[config.mk]
export PLATFORM = asap7
export DESIGN_NAME = axi_stream_wr_master_flat
export DESIGN_NICKNAME = d
export VERILOG_FILES = /design/src/rtl/axi_stream_wr_master_if.sv /design/src/rtl/axi_stream_wr_master.sv /design/src/flat_wrapper.sv
export SDC_FILE = /design/constraint.sdc
export NUM_CORES = 1
export LEC_CHECK = 0
export BUFFER_PORTS_ARGS = -buffer_cell BUFx2_ASAP7_75t_R
export CAP_MARGIN = 20
export CORE_MARGIN = 1
export CORE_UTILIZATION = 40
export CORNER = WC
export CTS_CLUSTER_DIAMETER = 20
export DETAILED_ROUTE_END_ITERATION = 12
export PLACE_DENSITY = 0.67
export SYNTH_ARGS = -nofsm -noshare
export SYNTH_HDL_FRONTEND = slang
export SYNTH_SLANG_ARGS = --single-unit
[constraint.sdc]
# times in ps, capacitances in fF
create_clock -name clk -period 830 [get_ports clk]
set_input_delay 166 -clock clk [delete_from_list [all_inputs] [get_ports clk]]
set_output_delay 166 -clock clk [all_outputs]
set_load 2 [all_outputs]
[src/rtl/axi_stream_wr_master_if.sv]
// Bundle of command, stream and AXI4 write channels for the stream-to-AXI
// write master; master is the block's view, slave is the environment's.
interface axi_stream_wr_master_if #(
    parameter int DATA_WIDTH = 32,
    parameter int ADDR_WIDTH = 16,
    parameter int ID_WIDTH   = 8,
    parameter int LEN_WIDTH  = 16
);
    localparam int STRB_WIDTH = DATA_WIDTH / 8;

    logic [ADDR_WIDTH-1:0] cmd_addr;
    logic [LEN_WIDTH-1:0]  cmd_len;
    logic                  cmd_valid;
    logic                  cmd_ready;

    logic [DATA_WIDTH-1:0] s_axis_tdata;
    logic                  s_axis_tvalid;
    logic                  s_axis_tready;

    logic [ID_WIDTH-1:0]   m_axi_awid;
    logic [ADDR_WIDTH-1:0] m_axi_awaddr;
    logic [7:0]            m_axi_awlen;
    logic [2:0]            m_axi_awsize;
    logic [1:0]            m_axi_awburst;
    logic                  m_axi_awlock;
    logic [3:0]            m_axi_awcache;
    logic [2:0]            m_axi_awprot;
    logic                  m_axi_awvalid;
    logic                  m_axi_awready;

    logic [DATA_WIDTH-1:0] m_axi_wdata;
    logic [STRB_WIDTH-1:0] m_axi_wstrb;
    logic                  m_axi_wlast;
    logic                  m_axi_wvalid;
    logic                  m_axi_wready;

    logic [ID_WIDTH-1:0]   m_axi_bid;
    logic [1:0]            m_axi_bresp;
    logic                  m_axi_bvalid;
    logic                  m_axi_bready;

    modport master (
        input  cmd_addr, cmd_len, cmd_valid,
        output cmd_ready,
        input  s_axis_tdata, s_axis_tvalid,
        output s_axis_tready,
        output m_axi_awid, m_axi_awaddr, m_axi_awlen, m_axi_awsize,
        output m_axi_awburst, m_axi_awlock, m_axi_awcache, m_axi_awprot,
        output m_axi_awvalid,
        input  m_axi_awready,
        output m_axi_wdata, m_axi_wstrb, m_axi_wlast, m_axi_wvalid,
        input  m_axi_wready,
        input  m_axi_bid, m_axi_bresp, m_axi_bvalid,
        output m_axi_bready
    );

    modport slave (
        output cmd_addr, cmd_len, cmd_valid,
        input  cmd_ready,
        output s_axis_tdata, s_axis_tvalid,
        input  s_axis_tready,
        input  m_axi_awid, m_axi_awaddr, m_axi_awlen, m_axi_awsize,
        input  m_axi_awburst, m_axi_awlock, m_axi_awcache, m_axi_awprot,
        input  m_axi_awvalid,
        output m_axi_awready,
        input  m_axi_wdata, m_axi_wstrb, m_axi_wlast, m_axi_wvalid,
        output m_axi_wready,
        output m_axi_bid, m_axi_bresp, m_axi_bvalid,
        input  m_axi_bready
    );
endinterface

[src/rtl/axi_stream_wr_master.sv]
// Moves an AXI-Stream into an AXI4 slave as INCR bursts that never exceed
// MAX_BURST_LEN beats nor cross a 4 KB page; one burst in flight at a time.
module axi_stream_wr_master #(
    parameter int DATA_WIDTH    = 32,
    parameter int ADDR_WIDTH    = 16,
    parameter int STRB_WIDTH    = DATA_WIDTH / 8,
    parameter int ID_WIDTH      = 8,
    parameter int AXI_ID        = 0,
    parameter int MAX_BURST_LEN = 16,
    parameter int LEN_WIDTH     = 16
) (
    input  logic                   clk,
    input  logic                   rst_n,
    axi_stream_wr_master_if.master bus,
    output logic                   busy,
    output logic                   done,
    output logic                   error
);
    localparam int SIZE = $clog2(STRB_WIDTH);
    localparam int CW   = (LEN_WIDTH > 13) ? LEN_WIDTH : 13;
    localparam logic [ADDR_WIDTH-1:0] ALIGN = ~ADDR_WIDTH'(STRB_WIDTH - 1);

    typedef enum logic [2:0] {
        S_IDLE,
        S_AW,
        S_W,
        S_B,
        S_DONE
    } state_t;

    state_t state, state_nx;

    logic [ADDR_WIDTH-1:0] cur_addr;
    logic [LEN_WIDTH-1:0]  remaining;
    logic [LEN_WIDTH-1:0]  rem_after;
    logic [ADDR_WIDTH-1:0] addr_step;
    logic [8:0]            beat_cnt;
    logic [8:0]            blen;
    logic [CW-1:0]         cap;
    logic                  error_acc;
    logic                  cmd_hs, aw_hs, w_hs, b_hs, last_beat;
    logic                  cmd_ready_c, awvalid_c, wvalid_c, wlast_c;
    logic                  tready_c, bready_c;
    logic                  unused_bid;

    // cur_addr/remaining only move on the B handshake, so blen is stable
    // from AW entry until the burst's response has been taken.
    always_comb begin
        cap = CW'((13'd4096 - {1'b0, cur_addr[11:0]}) >> SIZE);
        if (cap > CW'(MAX_BURST_LEN)) cap = CW'(MAX_BURST_LEN);
        if (CW'(remaining) < cap) cap = CW'(remaining);
        blen = cap[8:0];
    end

    assign cmd_hs    = (state == S_IDLE) && bus.cmd_valid;
    assign aw_hs     = (state == S_AW) && bus.m_axi_awready;
    assign w_hs      = (state == S_W) && bus.s_axis_tvalid && bus.m_axi_wready;
    assign b_hs      = (state == S_B) && bus.m_axi_bvalid;
    assign last_beat = (beat_cnt == blen - 9'd1);
    assign rem_after = remaining - LEN_WIDTH'(blen);
    assign addr_step = ADDR_WIDTH'(blen) << SIZE;

    always_ff @(posedge clk or negedge rst_n) begin
        if (!rst_n) state <= S_IDLE;
        else        state <= state_nx;
    end

    always_comb begin
        state_nx = state;
        unique case (state)
            S_IDLE: if (bus.cmd_valid)
                state_nx = (bus.cmd_len == '0) ? S_DONE : S_AW;
            S_AW:   if (aw_hs) state_nx = S_W;
            S_W:    if (w_hs && last_beat) state_nx = S_B;
            S_B:    if (b_hs)
                state_nx = (rem_after == '0) ? S_DONE : S_AW;
            S_DONE: state_nx = S_IDLE;
            default: state_nx = S_IDLE;
        endcase
    end

    always_ff @(posedge clk or negedge rst_n) begin
        if (!rst_n) begin
            cur_addr  <= '0;
            remaining <= '0;
            beat_cnt  <= '0;
            error_acc <= 1'b0;
        end else begin
            if (cmd_hs) begin
                cur_addr  <= bus.cmd_addr & ALIGN;
                remaining <= bus.cmd_len;
                error_acc <= 1'b0;
            end
            if (w_hs) beat_cnt <= last_beat ? 9'd0 : beat_cnt + 9'd1;
            if (b_hs) begin
                error_acc <= error_acc | (bus.m_axi_bresp != 2'b00);
                remaining <= rem_after;
                cur_addr  <= cur_addr + addr_step;
            end
        end
    end

    always_comb begin
        cmd_ready_c = 1'b0;
        awvalid_c   = 1'b0;
        wvalid_c    = 1'b0;
        wlast_c     = 1'b0;
        tready_c    = 1'b0;
        bready_c    = 1'b0;
        busy        = (state != S_IDLE);
        done        = 1'b0;
        error       = 1'b0;
        unique case (state)
            S_IDLE: cmd_ready_c = 1'b1;
            S_AW:   awvalid_c = 1'b1;
            S_W: begin
                wvalid_c = bus.s_axis_tvalid;
                tready_c = bus.m_axi_wready;
                wlast_c  = last_beat;
            end
            S_B:    bready_c = 1'b1;
            S_DONE: begin
                done  = 1'b1;
                error = error_acc;
            end
            default: ;
        endcase
    end

    assign bus.cmd_ready     = cmd_ready_c;
    assign bus.s_axis_tready = tready_c;
    assign bus.m_axi_awid    = ID_WIDTH'(AXI_ID);
    assign bus.m_axi_awaddr  = cur_addr;
    assign bus.m_axi_awlen   = 8'(blen - 9'd1);
    assign bus.m_axi_awsize  = 3'(SIZE);
    assign bus.m_axi_awburst = 2'b01;
    assign bus.m_axi_awlock  = 1'b0;
    assign bus.m_axi_awcache = 4'b0011;
    assign bus.m_axi_awprot  = 3'b000;
    assign bus.m_axi_awvalid = awvalid_c;
    assign bus.m_axi_wdata   = bus.s_axis_tdata;
    assign bus.m_axi_wstrb   = '1;
    assign bus.m_axi_wlast   = wlast_c;
    assign bus.m_axi_wvalid  = wvalid_c;
    assign bus.m_axi_bready  = bready_c;
    assign unused_bid        = ^bus.m_axi_bid;
endmodule

[src/flat_wrapper.sv]
// flat-port wrapper written by rule: the top's interface ports become plain ports
module axi_stream_wr_master_flat 
#(
    parameter int DATA_WIDTH    = 32,
    parameter int ADDR_WIDTH    = 16,
    parameter int STRB_WIDTH    = DATA_WIDTH / 8,
    parameter int ID_WIDTH      = 8,
    parameter int AXI_ID        = 0,
    parameter int MAX_BURST_LEN = 16,
    parameter int LEN_WIDTH     = 16
)
  (clk, rst_n, busy, done, error, bus_cmd_addr, bus_cmd_len, bus_cmd_valid, bus_cmd_ready, bus_s_axis_tdata, bus_s_axis_tvalid, bus_s_axis_tready, bus_m_axi_awid, bus_m_axi_awaddr, bus_m_axi_awlen, bus_m_axi_awsize, bus_m_axi_awburst, bus_m_axi_awlock, bus_m_axi_awcache, bus_m_axi_awprot, bus_m_axi_awvalid, bus_m_axi_awready, bus_m_axi_wdata, bus_m_axi_wstrb, bus_m_axi_wlast, bus_m_axi_wvalid, bus_m_axi_wready, bus_m_axi_bid, bus_m_axi_bresp, bus_m_axi_bvalid, bus_m_axi_bready);
  axi_stream_wr_master_if #(.DATA_WIDTH(DATA_WIDTH), .ADDR_WIDTH(ADDR_WIDTH), .ID_WIDTH(ID_WIDTH), .LEN_WIDTH(LEN_WIDTH)) bus_i ();
  input  logic clk;
  input  logic rst_n;
  output logic busy;
  output logic done;
  output logic error;
  input wire logic [$bits(bus_i.cmd_addr)-1:0] bus_cmd_addr;
  input wire logic [$bits(bus_i.cmd_len)-1:0] bus_cmd_len;
  input wire logic [$bits(bus_i.cmd_valid)-1:0] bus_cmd_valid;
  output wire logic [$bits(bus_i.cmd_ready)-1:0] bus_cmd_ready;
  input wire logic [$bits(bus_i.s_axis_tdata)-1:0] bus_s_axis_tdata;
  input wire logic [$bits(bus_i.s_axis_tvalid)-1:0] bus_s_axis_tvalid;
  output wire logic [$bits(bus_i.s_axis_tready)-1:0] bus_s_axis_tready;
  output wire logic [$bits(bus_i.m_axi_awid)-1:0] bus_m_axi_awid;
  output wire logic [$bits(bus_i.m_axi_awaddr)-1:0] bus_m_axi_awaddr;
  output wire logic [$bits(bus_i.m_axi_awlen)-1:0] bus_m_axi_awlen;
  output wire logic [$bits(bus_i.m_axi_awsize)-1:0] bus_m_axi_awsize;
  output wire logic [$bits(bus_i.m_axi_awburst)-1:0] bus_m_axi_awburst;
  output wire logic [$bits(bus_i.m_axi_awlock)-1:0] bus_m_axi_awlock;
  output wire logic [$bits(bus_i.m_axi_awcache)-1:0] bus_m_axi_awcache;
  output wire logic [$bits(bus_i.m_axi_awprot)-1:0] bus_m_axi_awprot;
  output wire logic [$bits(bus_i.m_axi_awvalid)-1:0] bus_m_axi_awvalid;
  input wire logic [$bits(bus_i.m_axi_awready)-1:0] bus_m_axi_awready;
  output wire logic [$bits(bus_i.m_axi_wdata)-1:0] bus_m_axi_wdata;
  output wire logic [$bits(bus_i.m_axi_wstrb)-1:0] bus_m_axi_wstrb;
  output wire logic [$bits(bus_i.m_axi_wlast)-1:0] bus_m_axi_wlast;
  output wire logic [$bits(bus_i.m_axi_wvalid)-1:0] bus_m_axi_wvalid;
  input wire logic [$bits(bus_i.m_axi_wready)-1:0] bus_m_axi_wready;
  input wire logic [$bits(bus_i.m_axi_bid)-1:0] bus_m_axi_bid;
  input wire logic [$bits(bus_i.m_axi_bresp)-1:0] bus_m_axi_bresp;
  input wire logic [$bits(bus_i.m_axi_bvalid)-1:0] bus_m_axi_bvalid;
  output wire logic [$bits(bus_i.m_axi_bready)-1:0] bus_m_axi_bready;
  assign bus_i.cmd_addr = bus_cmd_addr;
  assign bus_i.cmd_len = bus_cmd_len;
  assign bus_i.cmd_valid = bus_cmd_valid;
  assign bus_cmd_ready = bus_i.cmd_ready;
  assign bus_i.s_axis_tdata = bus_s_axis_tdata;
  assign bus_i.s_axis_tvalid = bus_s_axis_tvalid;
  assign bus_s_axis_tready = bus_i.s_axis_tready;
  assign bus_m_axi_awid = bus_i.m_axi_awid;
  assign bus_m_axi_awaddr = bus_i.m_axi_awaddr;
  assign bus_m_axi_awlen = bus_i.m_axi_awlen;
  assign bus_m_axi_awsize = bus_i.m_axi_awsize;
  assign bus_m_axi_awburst = bus_i.m_axi_awburst;
  assign bus_m_axi_awlock = bus_i.m_axi_awlock;
  assign bus_m_axi_awcache = bus_i.m_axi_awcache;
  assign bus_m_axi_awprot = bus_i.m_axi_awprot;
  assign bus_m_axi_awvalid = bus_i.m_axi_awvalid;
  assign bus_i.m_axi_awready = bus_m_axi_awready;
  assign bus_m_axi_wdata = bus_i.m_axi_wdata;
  assign bus_m_axi_wstrb = bus_i.m_axi_wstrb;
  assign bus_m_axi_wlast = bus_i.m_axi_wlast;
  assign bus_m_axi_wvalid = bus_i.m_axi_wvalid;
  assign bus_i.m_axi_wready = bus_m_axi_wready;
  assign bus_i.m_axi_bid = bus_m_axi_bid;
  assign bus_i.m_axi_bresp = bus_m_axi_bresp;
  assign bus_i.m_axi_bvalid = bus_m_axi_bvalid;
  assign bus_m_axi_bready = bus_i.m_axi_bready;
  axi_stream_wr_master #(.DATA_WIDTH(DATA_WIDTH), .ADDR_WIDTH(ADDR_WIDTH), .STRB_WIDTH(STRB_WIDTH), .ID_WIDTH(ID_WIDTH), .AXI_ID(AXI_ID), .MAX_BURST_LEN(MAX_BURST_LEN), .LEN_WIDTH(LEN_WIDTH)) u_core (.clk(clk), .rst_n(rst_n), .bus(bus_i), .busy(busy), .done(done), .error(error));
endmodule
[asap7_excerpts/config.mk]
# Some lines of asap7/config.mk
# The design's config.mk overrides what is set with ?=.
export DONT_USE_CELLS          = *x1p*_ASAP7* *xp*_ASAP7*
export DONT_USE_CELLS          += SDF* ICG*
export IO_PLACER_H             ?= M4
export IO_PLACER_V             ?= M5
export PLACE_DENSITY ?= 0.60
export MIN_ROUTING_LAYER       ?= M2
export MIN_CLK_ROUTING_LAYER   ?= M4
export MAX_ROUTING_LAYER       ?= M7
[asap7_excerpts/tech.lef]
# Some lines of asap7/lef/asap7_tech_1x_201209.lef
LAYER M2
  TYPE ROUTING ;
  DIRECTION HORIZONTAL ;
  WIDTH 0.018 ;
  PITCH 0.045 0.036 ;
END M2
LAYER M3
  TYPE ROUTING ;
  DIRECTION VERTICAL ;
  PITCH 0.036 ;
  WIDTH 0.018 ;
END M3
LAYER M4
  TYPE ROUTING ;
  DIRECTION HORIZONTAL ;
  PITCH 0.048 ;
  WIDTH 0.024 ;
END M4
LAYER M5
  TYPE ROUTING ;
  DIRECTION VERTICAL ;
  PITCH 0.048 ;
  WIDTH 0.024 ;
END M5
LAYER M6
  TYPE ROUTING ;
  DIRECTION HORIZONTAL ;
  PITCH 0.064 ;
  WIDTH 0.032 ;
END M6
LAYER M7
  TYPE ROUTING ;
  DIRECTION VERTICAL ;
  PITCH 0.064 ;
  WIDTH 0.032 ;
  TYPE ROUTING ;
  DIRECTION VERTICAL ;
END M7
# Some lines of asap7/lef/asap7sc7p5t_28_R_1x_220121a.lef
SITE asap7sc7p5t
  CLASS CORE ;
  SIZE 0.054 BY 0.270 ;
END asap7sc7p5t
[asap7_excerpts/setRC.tcl]
# Some lines of asap7/setRC.tcl
# Resistance in kohm and capacitance in fF, per um of wire. Final timing uses extracted values instead.
set_layer_rc -layer M2 -resistance 4.62311E-02 -capacitance 1.84542E-01
set_layer_rc -layer M3 -resistance 3.63251E-02 -capacitance 1.53955E-01
set_layer_rc -layer M4 -resistance 2.03083E-02 -capacitance 1.89434E-01
set_layer_rc -layer M5 -resistance 1.93005E-02 -capacitance 1.71593E-01
set_layer_rc -layer M6 -resistance 1.18619E-02 -capacitance 1.76146E-01
set_layer_rc -layer M7 -resistance 1.25311E-02 -capacitance 1.47030E-01
set_wire_rc -signal -resistance 3.23151E-02 -capacitance 1.73323E-01
set_wire_rc -clock -resistance 5.13971E-02 -capacitance 1.44549E-01
[asap7_excerpts/cells.lib]
/* Excerpt of the cell library that the flow read, with its values unchanged. It holds, for a
   selection of cell families, the type with the most instances after synthesis (run 1). It also
   covers part of the worst setup path after synthesis (run 1). Delay tables are given for some arcs
   of that path. Where several tables fit an arc's edges, the slowest sets its delay; tables that
   set no delay on this path are left out. The other tables are samples, cut to their first index
   points. All files have the units and conditions of the first. Everything else is left out. */
/* asap7/lib/NLDM/asap7sc7p5t_AO_RVT_SS_nldm_211120.lib.gz */
library (asap7sc7p5t_AO_RVT_SS_nldm_211120) {
  delay_model : table_lookup;
  capacitive_load_unit (1,ff);
  leakage_power_unit : "1pW";
  time_unit : "1ps";
  voltage_unit : "1V";
  nom_temperature : 100;
  nom_voltage : 0.63;
  operating_conditions (PVT_0P63V_100C) {
    process : 1;
    temperature : 100;
    voltage : 0.63;
  }
  cell (AO21x1_ASAP7_75t_R) {
    area : 0.08748;
    leakage_power () {
      value : 1595.57;
    }
    pin (Y) {
      direction : output;
      function : "(A1 * A2) + (B)";
    }
    pin (A1) {
      direction : input;
      capacitance : 0.514506;
    }
    pin (A2) {
      direction : input;
      capacitance : 0.528252;
    }
    pin (B) {
      direction : input;
      capacitance : 0.529141;
    }
  }
}
/* asap7/lib/NLDM/asap7sc7p5t_INVBUF_RVT_SS_nldm_220122.lib.gz */
library (asap7sc7p5t_INVBUF_RVT_SS_nldm_211120) {
  lu_table_template (delay_template_7x7_x1) {
    variable_1 : input_net_transition;
    variable_2 : total_output_net_capacitance;
  }
  power_lut_template (power_template_7x7_x1) {
    variable_1 : input_transition_time;
    variable_2 : total_output_net_capacitance;
  }
  cell (BUFx2_ASAP7_75t_R) {
    area : 0.0729;
    leakage_power () {
      value : 1885.9;
    }
    pin (Y) {
      direction : output;
      function : "A";
      internal_power () {
        related_pin : "A";
        rise_power (power_template_7x7_x1) {
          index_1 ("5, 10, 20");
          index_2 ("1.44, 2.88");
          values ( \
            "0.136934, 0.143171", \
            "0.135041, 0.141069", \
            "0.130876, 0.135984" \
          );
        }
      }
    }
    pin (A) {
      direction : input;
      capacitance : 0.5065;
    }
  }
  cell (BUFx3_ASAP7_75t_R) {
    area : 0.08748;
    pin (Y) {
      direction : output;
      function : "A";
      timing () {
        related_pin : "A";
        timing_sense : positive_unate;
        timing_type : combinational;
        cell_fall (delay_template_7x7_x1) {
          index_1 ("5, 10, 20, 40, 80, 160, 320");
          index_2 ("1.44, 2.88, 5.76, 11.52, 23.04, 46.08, 92.16");
          values ( \
            "24.8193, 28.1881, 33.8516, 43.8214, 62.7618, 100.097, 174.548", \
            "26.432, 29.8185, 35.4588, 45.4512, 64.3912, 101.754, 176.216", \
            "30.0864, 33.4763, 39.1304, 49.1311, 68.0859, 105.434, 179.877", \
            "37.0392, 40.4033, 46.0787, 56.0753, 74.8951, 112.239, 186.67", \
            "47.6339, 51.3206, 57.2445, 67.4644, 86.3942, 123.388, 197.774", \
            "61.529, 65.5229, 72.0153, 82.5057, 101.724, 138.992, 212.794", \
            "79.2514, 83.8899, 91.0093, 102.165, 121.673, 158.937, 233.361" \
          );
        }
      }
    }
    pin (A) {
      direction : input;
      capacitance : 0.587707;
    }
  }
  cell (INVx1_ASAP7_75t_R) {
    area : 0.04374;
    leakage_power () {
      value : 707.158;
    }
    pin (Y) {
      direction : output;
      function : "!A";
    }
    pin (A) {
      direction : input;
      capacitance : 0.578766;
    }
  }
}
/* asap7/lib/NLDM/asap7sc7p5t_OA_RVT_SS_nldm_211120.lib.gz */
library (asap7sc7p5t_OA_RVT_SS_nldm_211120) {
  lu_table_template (delay_template_7x7_x1) {
    variable_1 : input_net_transition;
    variable_2 : total_output_net_capacitance;
  }
  cell (OA21x2_ASAP7_75t_R) {
    area : 0.10206;
    pin (Y) {
      direction : output;
      function : "(A1 * B) + (A2 * B)";
      timing () {
        related_pin : "A1";
        timing_sense : positive_unate;
        timing_type : combinational;
        cell_fall (delay_template_7x7_x1) {
          index_1 ("5, 10, 20, 40, 80, 160, 320");
          index_2 ("1.44, 2.88, 5.76, 11.52, 23.04, 46.08, 92.16");
          values ( \
            "36.3496, 41.6444, 50.326, 65.4204, 93.859, 149.856, 261.464", \
            "37.5927, 42.8843, 51.5694, 66.707, 95.1537, 151.156, 262.763", \
            "39.8877, 45.1951, 53.8744, 69.0198, 97.4958, 153.471, 265.095", \
            "44.634, 49.9064, 58.593, 73.675, 102.134, 158.12, 269.721", \
            "52.34, 57.9114, 66.7817, 82.0701, 110.547, 166.51, 277.919", \
            "63.6196, 69.3167, 78.7831, 94.3901, 123.102, 179.091, 290.639", \
            "78.4419, 84.8605, 94.8235, 111.069, 140.155, 196.44, 308.087" \
          );
        }
      }
    }
    pin (A1) {
      direction : input;
      capacitance : 0.513005;
    }
    pin (A2) {
      direction : input;
      capacitance : 0.542924;
    }
    pin (B) {
      direction : input;
      capacitance : 0.531608;
    }
  }
}
/* asap7/lib/NLDM/asap7sc7p5t_SEQ_RVT_SS_nldm_220123.lib */
library (asap7sc7p5t_SEQ_RVT_SS_nldm_220123) {
  power_lut_template (passive_power_template_7x1) {
    variable_1 : input_transition_time;
  }
  cell (DFFASRHQNx1_ASAP7_75t_R) {
    area : 0.37908;
    leakage_power () {
      value : 4004.39;
    }
    pin (QN) {
      direction : output;
      function : "IQN";
    }
    pin (CLK) {
      direction : input;
      capacitance : 0.433982;
      internal_power () {
        when : "(!D * !RESETN * !SETN * !QN)";
        rise_power (passive_power_template_7x1) {
          index_1 ("5, 10");
          values ( \
            "0.212268, 0.210696" \
          );
        }
      }
    }
    pin (D) {
      direction : input;
      capacitance : 0.527811;
    }
    pin (RESETN) {
      direction : input;
      capacitance : 0.704025;
    }
    pin (SETN) {
      direction : input;
      capacitance : 1.02641;
    }
    ff (IQN,IQNN) {
      clear : "!SETN";
      clocked_on : "CLK";
      next_state : "!D";
      preset : "!RESETN";
    }
  }
}
/* asap7/lib/NLDM/asap7sc7p5t_SIMPLE_RVT_SS_nldm_211120.lib.gz */
library (asap7sc7p5t_SIMPLE_RVT_SS_nldm_211120) {
  lu_table_template (delay_template_7x7_x1) {
    variable_1 : input_net_transition;
    variable_2 : total_output_net_capacitance;
  }
  cell (XNOR2x2_ASAP7_75t_R) {
    area : 0.16038;
    pin (Y) {
      direction : output;
      function : "(A * B) + (!A * !B)";
      timing () {
        related_pin : "B";
        timing_sense : negative_unate;
        timing_type : combinational;
        when : "!A";
        cell_rise (delay_template_7x7_x1) {
          index_1 ("5, 10, 20, 40, 80, 160, 320");
          index_2 ("1.44, 2.88, 5.76, 11.52, 23.04, 46.08, 92.16");
          values ( \
            "42.586, 47.8199, 57.4526, 76.1083, 113.078, 186.883, 334.347", \
            "43.8185, 49.056, 58.6787, 77.3377, 114.311, 188.113, 335.565", \
            "46.7809, 52.0103, 61.6559, 80.3066, 117.281, 191.08, 338.547", \
            "52.4053, 57.6436, 67.4198, 85.9809, 122.959, 196.761, 344.239", \
            "60.2124, 65.4359, 75.0696, 93.732, 130.708, 204.499, 351.982", \
            "70.7101, 75.972, 85.6014, 104.289, 141.233, 215.052, 362.546", \
            "83.8617, 89.1498, 98.8614, 117.585, 154.546, 228.452, 375.944" \
          );
        }
      }
    }
    pin (A) {
      direction : input;
      capacitance : 0.902191;
    }
    pin (B) {
      direction : input;
      capacitance : 0.858791;
    }
  }
}
# The excerpt's cells in the synthesized netlist (run 1)
[synth_cell_usage]
columns = ["lib_cell", "n", "area_um2"]
rows = [
  ["BUFx2", 85, 6.196],
  ["DFFASRHQNx1", 43, 16.300],
  ["INVx1", 41, 1.793],
  ["AO21x1", 33, 2.887],
  ["XNOR2x2", 24, 3.849],
  ["OA21x2", 13, 1.327],
  ["BUFx3", 3, 0.262],
  ["other types (32)", 238, 26.448],
  ["all cells", 480, 59.064],
]

# Worst setup path after synthesis (run 1), arc by arc
# OpenSTA, ideal clock, no wires.
[synth_launch]
path_kind = "reg2out"
launch_clock_arrival_ps = 0.0
[synth_arcs]
columns = ["lib_cell", "arc", "edge_in_out", "in_slew_ps", "fanout", "load_cap_fF", "arc_delay_ps", "out_arrival_ps"]
rows = [
  ["DFFASRHQNx1", "CLK->QN", "rise->fall", 0.0, 5, 3.41, 105.8, 105.8],
  ["OR5x1", "D->Y", "fall->fall", 65.1, 1, 0.59, 78.2, 184.0],
  ["BUFx3", "A->Y", "fall->fall", 25.1, 6, 4.06, 37.6, 221.5],
  ["BUFx2", "A->Y", "fall->fall", 21.2, 10, 5.34, 44.8, 266.3],
  ["OR3x1", "C->Y", "fall->fall", 33.5, 1, 0.50, 47.1, 313.4],
  ["OA33x2", "A3->Y", "fall->fall", 17.1, 2, 1.37, 63.0, 376.4],
  ["AO21x1", "A2->Y", "fall->fall", 26.5, 2, 0.91, 35.8, 412.2],
  ["AO21x1", "A2->Y", "fall->fall", 17.1, 4, 2.30, 41.2, 453.3],
  ["OA21x2", "A1->Y", "fall->fall", 30.5, 2, 2.77, 47.3, 500.6],
  ["XNOR2x2", "B->Y", "fall->rise", 24.6, 1, 0.51, 44.7, 545.3],
  ["AND3x1", "B->Y", "rise->rise", 13.6, 4, 2.69, 50.6, 595.9],
  ["AND3x1", "B->Y", "rise->rise", 46.8, 1, 2.00, 53.3, 649.2],
]
[synth_path_end]
t_arrival_ps = 649.2
required_ps = 664.0
slack_ps = 14.8

==> results of run 1 <==
sequential cells by signal (all words and copies together) (netlist names):
name                     flops
u_core.bus.m_axi_awaddr     14
u_core.state                 3
u_core.beat_cnt              9
u_core.remaining            16
u_core.error_acc             1
placed cells by master (no fill, tap or decap), drive strengths merged, types with 2 or more instances in the layout:
| cell | netlist | routed |
|---|---|---|
| AND2 | 24 | 24 |
| AND3 | 24 | 24 |
| AND4 | 8 | 8 |
| AND5 | 6 | 6 |
| AO21 | 34 | 34 |
| AO211 | 3 | 3 |
| AO221 | 6 | 6 |
| AO222 | 6 | 6 |
| AO31 | 4 | 4 |
| AO32 | 22 | 22 |
| AOI21 | 7 | 7 |
| AOI211 | 4 | 4 |
| BUF | 89 | 111 |
| DFFASRHQN | 43 | 43 |
| INV | 41 | 41 |
| NAND2 | 19 | 19 |
| NAND3 | 2 | 2 |
| NOR2 | 18 | 18 |
| OA21 | 13 | 13 |
| OA211 | 7 | 7 |
| OA31 | 3 | 3 |
| OAI21 | 11 | 11 |
| OAI22 | 2 | 2 |
| OR2 | 11 | 11 |
| OR3 | 22 | 22 |
| OR4 | 7 | 7 |
| OR5 | 7 | 7 |
| TIEHI | 1 | 51 |
| TIELO | 1 | 19 |
| XNOR2 | 24 | 24 |
| XOR2 | 6 | 6 |
logic make-up (layout without fill, tap and decap cells):
logic type	Yosys count	count (layout)
buffers and inverters	130	152
flip-flops	43	43
XOR/XNOR	30	30
adder cells (fa/ha/maj)	1	1
AND/OR/NAND/NOR	149	149
AO/OA/AOI/OAI	125	125
other	2	70
final cells by class:
type	instances	area [µm²]
sequential	43	16.3
tap	88	2.57
timing repair buffer	103	7.58
inverter	41	1.79
multi-input combinational	305	34.5
fill	759	77.1
clock buffer	8	0.860
tie	70	3.06
how the worst max path moves through the flow:
stage	startpoint	endpoint	slack (ps)	cells after the start
global placement	u_core.bus.m_axi_awaddr[11]	bus_m_axi_wlast	7	11
global route	u_core.bus.m_axi_awaddr[11]	bus_m_axi_wlast	-64	10
detailed placement	u_core.bus.m_axi_awaddr[11]	bus_m_axi_wlast	-3	11
CTS	u_core.bus.m_axi_awaddr[7]	bus_m_axi_wlast	-42	10
finish	u_core.bus.m_axi_awaddr[11]	bus_m_axi_wlast	-45	10
floorplan	u_core.bus.m_axi_awaddr[10]	bus_m_axi_wlast	15	11
per-stage QoR:
| step | std cells | TNS, ps | power (mW) | instance area (µm²) | util |
|---|---|---|---|---|---|
| 2_1_floorplan | 548 | 0 | 0.293 | 62.0 | - |
| 3_3_place_gp | 638 | 0 | 0.322 | 64.6 | 0.450 |
| 3_5_place_dp | 638 | -3.07 | 0.324 | 64.6 | 0.450 |
| 4_1_cts | 653 | -41.7 | 0.357 | 66.2 | 0.461 |
| 5_1_grt | 658 | -63.8 | 0.375 | 66.6 | 0.464 |
| 6_report | 658 | -45.3 | 0.361 | 66.6 | 0.464 |
metal layers:
metal | wire length (µm) | GRT usage | part of all wire | vias to the layer above
M7 | 0 | 0 | 0 | -
M6 | 1 | 0.00164 | 0.00074 | 0
M5 | 62 | 0.0246 | 0.046 | 8
M4 | 173 | 0.0324 | 0.13 | 117
M3 | 635 | 0.159 | 0.47 | 389
M2 | 479 | 0.189 | 0.35 | 2557
M1 | - | - | - | 1762
repair_timing:
action,4_1_cts,5_1_grt
setup buffers,7,5
gates resized for setup,8,2
pin swaps,2,2
endpoints found under the setup margin,6,6
power groups by stage:
stage / Sequential, mW / Clock [mW] / Combinational (mW)
after global routing: 0.105 / 0.0324 / 0.238
after CTS: 0.103 / 0.0307 / 0.223
after detailed placement: 0.105 / 0 / 0.219
after global placement: 0.104 / 0 / 0.218
after floorplan: 0.101 / 0 / 0.192
final: 0.104 / 0.0306 / 0.226
==> flow_metrics.tcl, run 1 <==
set metrics [dict create \
    slew_viol_final 0 \
    layout-drive-gt1-share 0.386 \
    switching_share 0.430 \
    dieArea_um2 200 \
    switching_power_uw 155 \
    nets 650 \
    reg2reg_from "u_core.bus.m_axi_awaddr[11]" \
    ir_drop_uv 1230 \
    rrSetupSlack_ps 67 \
    cap_violations 0 \
    fin_crit_sh 1.05 \
    clk_latency_ps 86 \
    p_per_area_mw_per_mm2 5410 \
    root_buffer "BUFx4" \
    max_slew.worst_pin.slew_ps 194 \
    netlist_instances 480 \
    synth_comb_area_leader "compound AO/OA/AOI/OAI gates" \
    critical-path-slowest-cell "OR5x2" \
    rsz0062_at_grt "true" \
    clockBufferDepth 2 \
    grt_pass1_vias 4446 \
    die_h_um 14.2 \
    yosys_register_bits 43 \
    ios 171 \
    cts_buffers 5 \
    synth_compound_area_frac 0.262 \
    gp_congestion 0.579 \
    num_rows 44 \
    grt_first_pass_wirelength_mm 2.12 \
    clock-sinks 43 \
    pre_cts_ws_ps -3.07 \
    worst_r2r_path_depth 11 \
    internal_power_uw 205 \
    grt_usage 0.0828 \
    synth.largest_area_cell "DFFASRHQNx1" \
    cp-end-kind "output port" \
    die_w_um 14.2 \
    critPathArrivalTime_ps 709 \
    core_area_um2 144 \
    async_flop_share 1.00 \
    start_util 0.411 \
    cts_max_level 2 \
    hold_viol_final 0 \
    dp_hpwl_mm 1.04 \
    layout_min_cycle_time_ps 875 \
    crit_path_start_kind "flop" \
    setup_violations 1 \
    syn_area_um2 59.1 \
    synth_seq_area_share 0.276 \
    synth_top_area_frac 0.276 \
    status "complete, but fails checks" \
    min_path_cells 1 \
    regToRegEndpoint "u_core.bus.m_axi_awaddr[15]" \
    yosysMostFrequentCell "BUFx2" \
    first_pass_iters 4 \
    clock-skew-final_ps 6.67 \
    vias 4833 \
    critPathMaxStageDelay_ps 114 \
    ys.flop_type "DFFASRHQNx1" \
    vias_per_cell 7.34 \
    grt.overflow.total 0 \
    synthSimpleGateAreaFrac 0.235 \
    power_frac_comb 0.628 \
    hold_start "u_core.error_acc" \
    drtAntennaViolNets 0 \
    syn_avg_cell_area_um2 0.123 \
    power_leakage_nw 681 \
    hold_buffers 0 \
    wl_mm 1.35 \
    critical_path_buf_inv_count 1 \
    hold_end "u_core.error_acc" \
    cp_top_family "compound AO/OA/AOI/OAI gates" \
    syn_to_final_growth_pct 12.8 \
    fmax_mhz 1140 \
    pwr-share-seq 0.287 \
    cts_tree "built" \
    relSlewSlack 0.395 \
    drt_iter0_drc 147 \
    synthXorXnorAreaFrac 0.0815 \
    synthTopCellsByArea "DFFASRHQNx1 28%, BUFx2 10%, XNOR2x2 6.5%" \
    crit_fanout 7 \
    yosysUniqueCellTypes 39 \
    hp-class "flop to flop" \
    path_class "flop to output port" \
    grt_max_degree 27 \
    synth_common_cells "85 x BUFx2, 43 x DFFASRHQNx1, 41 x INVx1" \
    fin_ws_ps -45.3 \
    clk_pin_slew_ps 38 \
    port-buffer-count 69 \
    routedWlPerCell_um 2.05 \
    path_cells "OR5x2 -> AO211x2 -> AO32x1 -> AO21x2 -> AO31x2 -> AO32x1 -> XNOR2x2 -> AND3x1 -> AND3x1 -> BUFx3" \
    power_frac_clock 0.085 \
    required_ps 664 \
    drc 0 \
    antennaDiodeCount 0 \
    synth-adder-area-share 0.00222 \
    violations "negative setup slack" \
    yosysWarningCount 1 \
    hold_slack_ps 83.4 \
]
Note: power is estimated with default switching activity, not from simulation.
==> run 2: changes to the inputs <==
Settings changed: ABC_AREA set to 1, PLACE_DENSITY 0.67 to 0.66.
==> run 2 against run 1 <==
Against the previous run:
- fmax fell by 6.5%
- largest power group unchanged
- flip-flop and latch count did not move
- hold slack improved by 8.4 ps
- critical endpoint unchanged
- the run still ends with negative setup slack unresolved
==> flow_metrics.tcl, run 2 <==
set metrics [dict create \
    die_w_um 14.8 \
    status "complete, but fails checks" \
    final_common_cell "BUFx2" \
    vias_per_cell 6.49 \
    largest_register_ffs 16 \
    power_frac_clock 0.058 \
    dp_hpwl_mm 1.25 \
    synth_seq_area_share 0.247 \
    pwr-share-seq 0.221 \
    switching_share 0.466 \
    clock-skew-final_ps 5.69 \
    gp_congestion 0.551 \
    layout-drive-gt1-share 0.396 \
    nets 824 \
    grt_first_pass_wirelength_mm 2.48 \
    crit_fanout 5 \
    regMostFlops "u_core.remaining" \
    yosys_register_bits 43 \
    slew_viol_final 0 \
    finalSetupTns_ps -409 \
    crit_path_start_kind "flop" \
    syn_avg_cell_area_um2 0.118 \
    dieArea_um2 220 \
    yosysMostFrequentCell "BUFx2" \
    fin_crit_sh 1.13 \
    synth_common_cells "75 x BUFx2, 72 x INVx1, 60 x NAND2x1" \
    p_per_area_mw_per_mm2 5540 \
    hold_viol_final 0 \
    die_h_um 14.8 \
    cts_buffers 5 \
    internal_power_uw 244 \
    yosysUniqueCellTypes 35 \
    grt_max_degree 28 \
    power_frac_comb 0.721 \
    drc 0 \
    clk_latency_ps 86 \
    rsz0062_at_grt "true" \
    synth_top_area_frac 0.247 \
    grt_usage 0.0863 \
    netlist_instances 560 \
    antennaDiodeCount 0 \
    core_area_um2 162 \
    fmax_mhz 1070 \
    drtAntennaViolNets 0 \
    first_pass_iters 4 \
    routedWlPerCell_um 1.87 \
    ys.flop_type "DFFASRHQNx1" \
    root_buffer "BUFx4" \
    clockBufferDepth 2 \
    drt_iter0_drc 86 \
    max_slew.worst_pin.slew_ps 190 \
    switching_power_uw 214 \
    synth.largest_area_cell "DFFASRHQNx1" \
    start_util 0.406 \
    port-buffer-count 69 \
    wl_mm 1.57 \
    syn_area_um2 65.9 \
    cp-end-kind "output port" \
    ir_drop_uv 1370 \
    yosysWarningCount 1 \
    setup_violations 8 \
    grt_pass1_vias 5238 \
    synthTopCellsByArea "DFFASRHQNx1 25%, BUFx2 8.3%, NAND2x1 8.0%" \
    fin_ws_ps -106 \
    vias 5430 \
    cts_tree "built" \
    cap_violations 0 \
    layout_min_cycle_time_ps 936 \
    final_cell_mix "144 x BUFx2, 69 x INVx1, 54 x NAND2x1, 51 x TIEHIx1, 43 x DFFASRHQNx1" \
    path_class "flop to output port" \
    async_flop_share 1.00 \
    syn_to_final_growth_pct 25.6 \
    power_leakage_nw 961 \
    violations "negative setup slack" \
    cts_max_level 2 \
    required_ps 664 \
    final_core_util 0.510 \
    clock-sinks 43 \
    relSlewSlack 0.406 \
    grt.overflow.total 0 \
    clk_pin_slew_ps 39 \
    ios 171 \
    num_rows 47 \
    hp-class "input port to asynchronous set/reset pin" \
    critPathArrivalTime_ps 770 \
]
==> run 2: cell count changes after synthesis, sizes merged, moves of 11 or more <==
cell and delta:
XOR2 +20, OAI21 +19, OR3 -16, BUF -11, XNOR2 -23, OR2 -11
NOR2 +32, NAND3 +21, AOI21 +21, NAND2 +47, INV +36
==> run 2: final timing paths <==
check	startpoint	end	slack (ps)	cells past startpoint
max	u_core.bus.m_axi_awaddr[6]	bus_m_axi_wlast	-106	18
min	rst_n	u_core.beat_cnt[7]	92	1
max reg2reg	u_core.bus.m_axi_awaddr[6]	u_core.state[0]	4	25
min reg2reg	u_core.error_acc	u_core.error_acc	105	2
max in group asynchronous	rst_n	u_core.bus.m_axi_awaddr[10]	572	2
min in group clk	u_core.error_acc	u_core.error_acc	105	2
==> run 2: layout make-up <==
class | count | area [µm²]
Fill cell | 892 | 79.6
Timing Repair Buffer | 186 | 15.4
Tie cell | 70 | 3.06
Tap cell | 94 | 2.74
Clock inverter | 2 | 0.160
Inverter | 77 | 3.48
Sequential cell | 43 | 16.3
Clock buffer | 5 | 0.510
Multi-Input combinational cell | 360 | 41.2
==> run 2: repair_timing <==
item,CTS,global route
pin swaps,31,27
setup buffers,18,16
endpoints found under the setup margin,8,13
gates resized for setup,39,17
cloned,0,0
hold buffers,0,0
==> run 2: logic make-up (layout without fill, tap and decap cells) <==
kind of cell | Yosys count | in the layout | synth area share
XOR/XNOR | 27 | 27 | 0.0657
AND/OR/NAND/NOR | 204 | 204 | 0.329
AO/OA/AOI/OAI | 127 | 127 | 0.214
flip-flops | 43 | 43 | 0.247
other | 2 | 70 | 0.00133
adder cells (fa/ha/maj) | 2 | 2 | 0.00398
buffers and inverters | 155 | 270 | 0.139
==> run 2: routing by layer <==
metal  part of all wire  GRT usage  wire [µm]  up-vias
M4                0.088     0.0208        138      118
M2                 0.36      0.186        560     2905
M5                0.051     0.0308         80       24
M6               0.0045    0.00516          7        0
M1                    -          -          -     2074
M3                 0.50      0.178        781      309
M7                    0          0          0        -
==> run 2: per-stage QoR <==
stage                     total power, mW  setup slack (ps)  instance area [µm²]  cells  hold slack [ps]
final                               0.459              -106                 82.8    837             91.9
after detailed placement            0.416             -34.6                 77.6    798              104
after global routing                0.479              -136                 82.8    837             86.8
after floorplan                     0.353             -53.2                 68.9    628             92.6
after CTS                           0.452              -121                 81.2    822             87.4
after global placement              0.412             -27.3                 77.6    798              104
==> run 2: power by group through the flow <==
stage	Combinational (mW)	Clock [mW]	Sequential, mW
after floorplan	0.251	0	0.102
after global placement	0.310	0	0.102
after detailed placement	0.313	0	0.103
after CTS	0.323	0.0272	0.101
after global routing	0.347	0.0288	0.104
final	0.331	0.0264	0.102
==> run 2: critical path: stages, from the launching register on <==
cell and delay, ps:
DFFASRHQNx1 116, NOR2x2 37, NAND2x2 21, NOR2x2 33
AND3x1 53, BUFx3 35, OAI21x1 17, AOI21x1 24
OAI21x1 35, NAND2x1 35, NAND2x1 29, BUFx6f 33
NAND3x2 33, NOR2x2 33, NAND2x1 33, AOI21x1 21
NOR2x1 22, AND3x1 38, BUFx3 30
==> run 3: changes to the inputs <==
Settings changed: CORE_ASPECT_RATIO set to 1.75.
==> run 3 against run 2 <==
Against the previous run:
- the flow still finishes with violations (negative setup slack)
- sequential share of layout area down 0.34 points
- largest cell class unchanged
- core utilization grew 1.1 points
- die area grew 0.93%
- first-iteration DRC count down 10%
- hold slack worse by 7.2 ps
- largest power group unchanged
- count of clock-buffer cells in the layout increased by 2
- register-to-register slack lost 5 ps
- global-route usage rose by 0.28 points
- clock power increased by 23%
==> flow_metrics.tcl, run 3 (same netlist as run 2, synthesis figures left out) <==
set metrics [dict create \
    status "complete, but fails checks" \
    clk_latency_ps 86 \
    fin_area_um2 84.2 \
    port-buffer-count 69 \
    max_slew.worst_pin.slew_ps 292 \
    hp-class "input port to asynchronous set/reset pin" \
    nets 829 \
    first_pass_iters 3 \
    regMostFlops "u_core.remaining" \
    die_h_um 19.0 \
    ir_drop_uv 1680 \
    gp_congestion 0.577 \
    clock-sinks 43 \
    layout-drive-gt1-share 0.394 \
    setup_violations 10 \
    cts_buffers 5 \
    placed_area_um2 79.3 \
    cts_tree "built" \
    syn_to_final_growth_pct 27.7 \
    slew_viol_final 0 \
    path_class "flop to output port" \
    cap_violations 0 \
    pre_cts_ws_ps -54.4 \
    wl_mm 1.61 \
    dp_hpwl_mm 1.32 \
    rsz0062_at_grt "true" \
    drtAntennaViolNets 0 \
    crit_fanout 6 \
    critPathArrivalTime_ps 783 \
    grt_use_m4 0.0230 \
    final_cell_mix "153 x BUFx2, 70 x INVx1, 55 x NAND2x1, 51 x TIEHIx1, 43 x DFFASRHQNx1" \
    violations "negative setup slack" \
    drc 0 \
    cp-end-kind "output port" \
    vias 5342 \
    power_leakage_nw 965 \
    grt_busiest_layer "M3" \
    power_uw 463 \
    final_common_cell "BUFx2" \
    layout_min_cycle_time_ps 949 \
    crit_path_start_kind "flop" \
    hold_viol_final 0 \
    antennaDiodeCount 0 \
    grt_first_pass_wirelength_mm 2.53 \
    dieArea_um2 222 \
    post-place-cells 839 \
    cts_max_level 2 \
    use_m3 0.215 \
    clk_pin_slew_ps 39 \
    timing.critical_path.from "u_core.bus.m_axi_awaddr[10]" \
    grt_pass1_vias 5383 \
    ios 171 \
    grt.overflow.total 0 \
    grtUsagem2 0.151 \
    fin_crit_sh 1.14 \
    clockBufferDepth 2 \
    fmax_mhz 1050 \
    grt_usage 0.0891 \
    fin_ws_ps -119 \
    grt_max_degree 29 \
    die_w_um 11.7 \
    root_buffer "BUFx4" \
    p_per_area_mw_per_mm2 5490 \
    clock-skew-final_ps 5.50 \
    drt_iter0_drc 77 \
    required_ps 664 \
    stdcell_count 873 \
    start_util 0.408 \
    largest_register_ffs 16 \
    num_rows 62 \
    relSlewSlack 0.0884 \
    vias_per_cell 6.12 \
    routedWlPerCell_um 1.84 \
    core_area_um2 162 \
    finalSetupTns_ps -585 \
    reg2reg_from "u_core.bus.m_axi_awaddr[10]" \
    fillers 882 \
]
[run 3: cell count changes in the layout (fill, tap and decap cells not counted), moves of 2 or more]
cell	change
NOR2x2	-4
NOR2x1	+4
NAND3x1	-2
BUFx2	+9
BUFx3	-3
NAND3x2	+2
[run 3: power breakdown]
group / switching (mW) / internal, mW / total, mW
registers: 0.0212 / 0.0792 / 0.100
logic: 0.176 / 0.153 / 0.329
clock network: 0.0165 / 0.0160 / 0.0326
total: 0.213 / 0.248 / 0.463
[run 3: critical path, cell delays in order (launching register included)]
cell         delay [ps]
DFFASRHQNx1         107
NOR2x2               36
NAND3x2              46
NOR2x2               43
NAND2x1              33
AND2x2               40
NAND3x1              23
INVx1                22
OAI21x1              34
BUFx3                46
NAND2x2              18
NAND2x1              19
BUFx3                36
OAI21x1              34
INVx2                20
OAI21x1              21
NAND2x1              24
NOR2x2               20
AND3x1               38
BUFx3                30
[run 3: path summary, 6_finish.rpt]
path / endpoint / slack, ps / cells past startpoint
max in group asynchronous: u_core.remaining[10] / 573 / 2
setup / recovery: bus_m_axi_wlast / -119 / 19
setup reg to reg: u_core.bus.m_axi_awaddr[8] / -1 / 23
hold / removal: u_core.beat_cnt[7] / 85 / 1
min in group clk: u_core.error_acc / 104 / 2
hold reg to reg: u_core.error_acc / 104 / 2
[run 3: through the flow]
step           utilization  hold slack [ps]
2_1_floorplan            -             92.6
3_3_place_gp         0.490              102
3_5_place_dp         0.490              103
4_1_cts              0.512             82.9
5_1_grt              0.521             81.4
6_report             0.521             84.7
[run 3: cell type report]
class | count | area (µm²) | share of cell area
multi-input cells | 360 | 41.2 | 0.489
flip-flops and latches | 43 | 16.3 | 0.193
clock inverters | 1 | 0.0729 | 0.000865
well taps | 124 | 3.62 | 0.0429
inverters | 77 | 3.47 | 0.0412
tie cells | 70 | 3.06 | 0.0363
repair buffers | 191 | 15.6 | 0.186
clock buffers | 7 | 0.889 | 0.0106
[run 3: what timing repair did]
action | 4_1_cts | 5_1_grt
gates resized for setup | 24 | 24
pin swaps | 29 | 34
endpoints found under the setup margin | 8 | 19
setup buffers | 19 | 11
hold buffers | 0 | 0
endpoints found under the hold margin | 0 | 0
[run 3: routing by layer]
layer  share of wire  wire (µm)
M7                 0          0
M3              0.58        934
M4             0.073        117
M2              0.29        474
M6                 0          0
M5             0.051         82
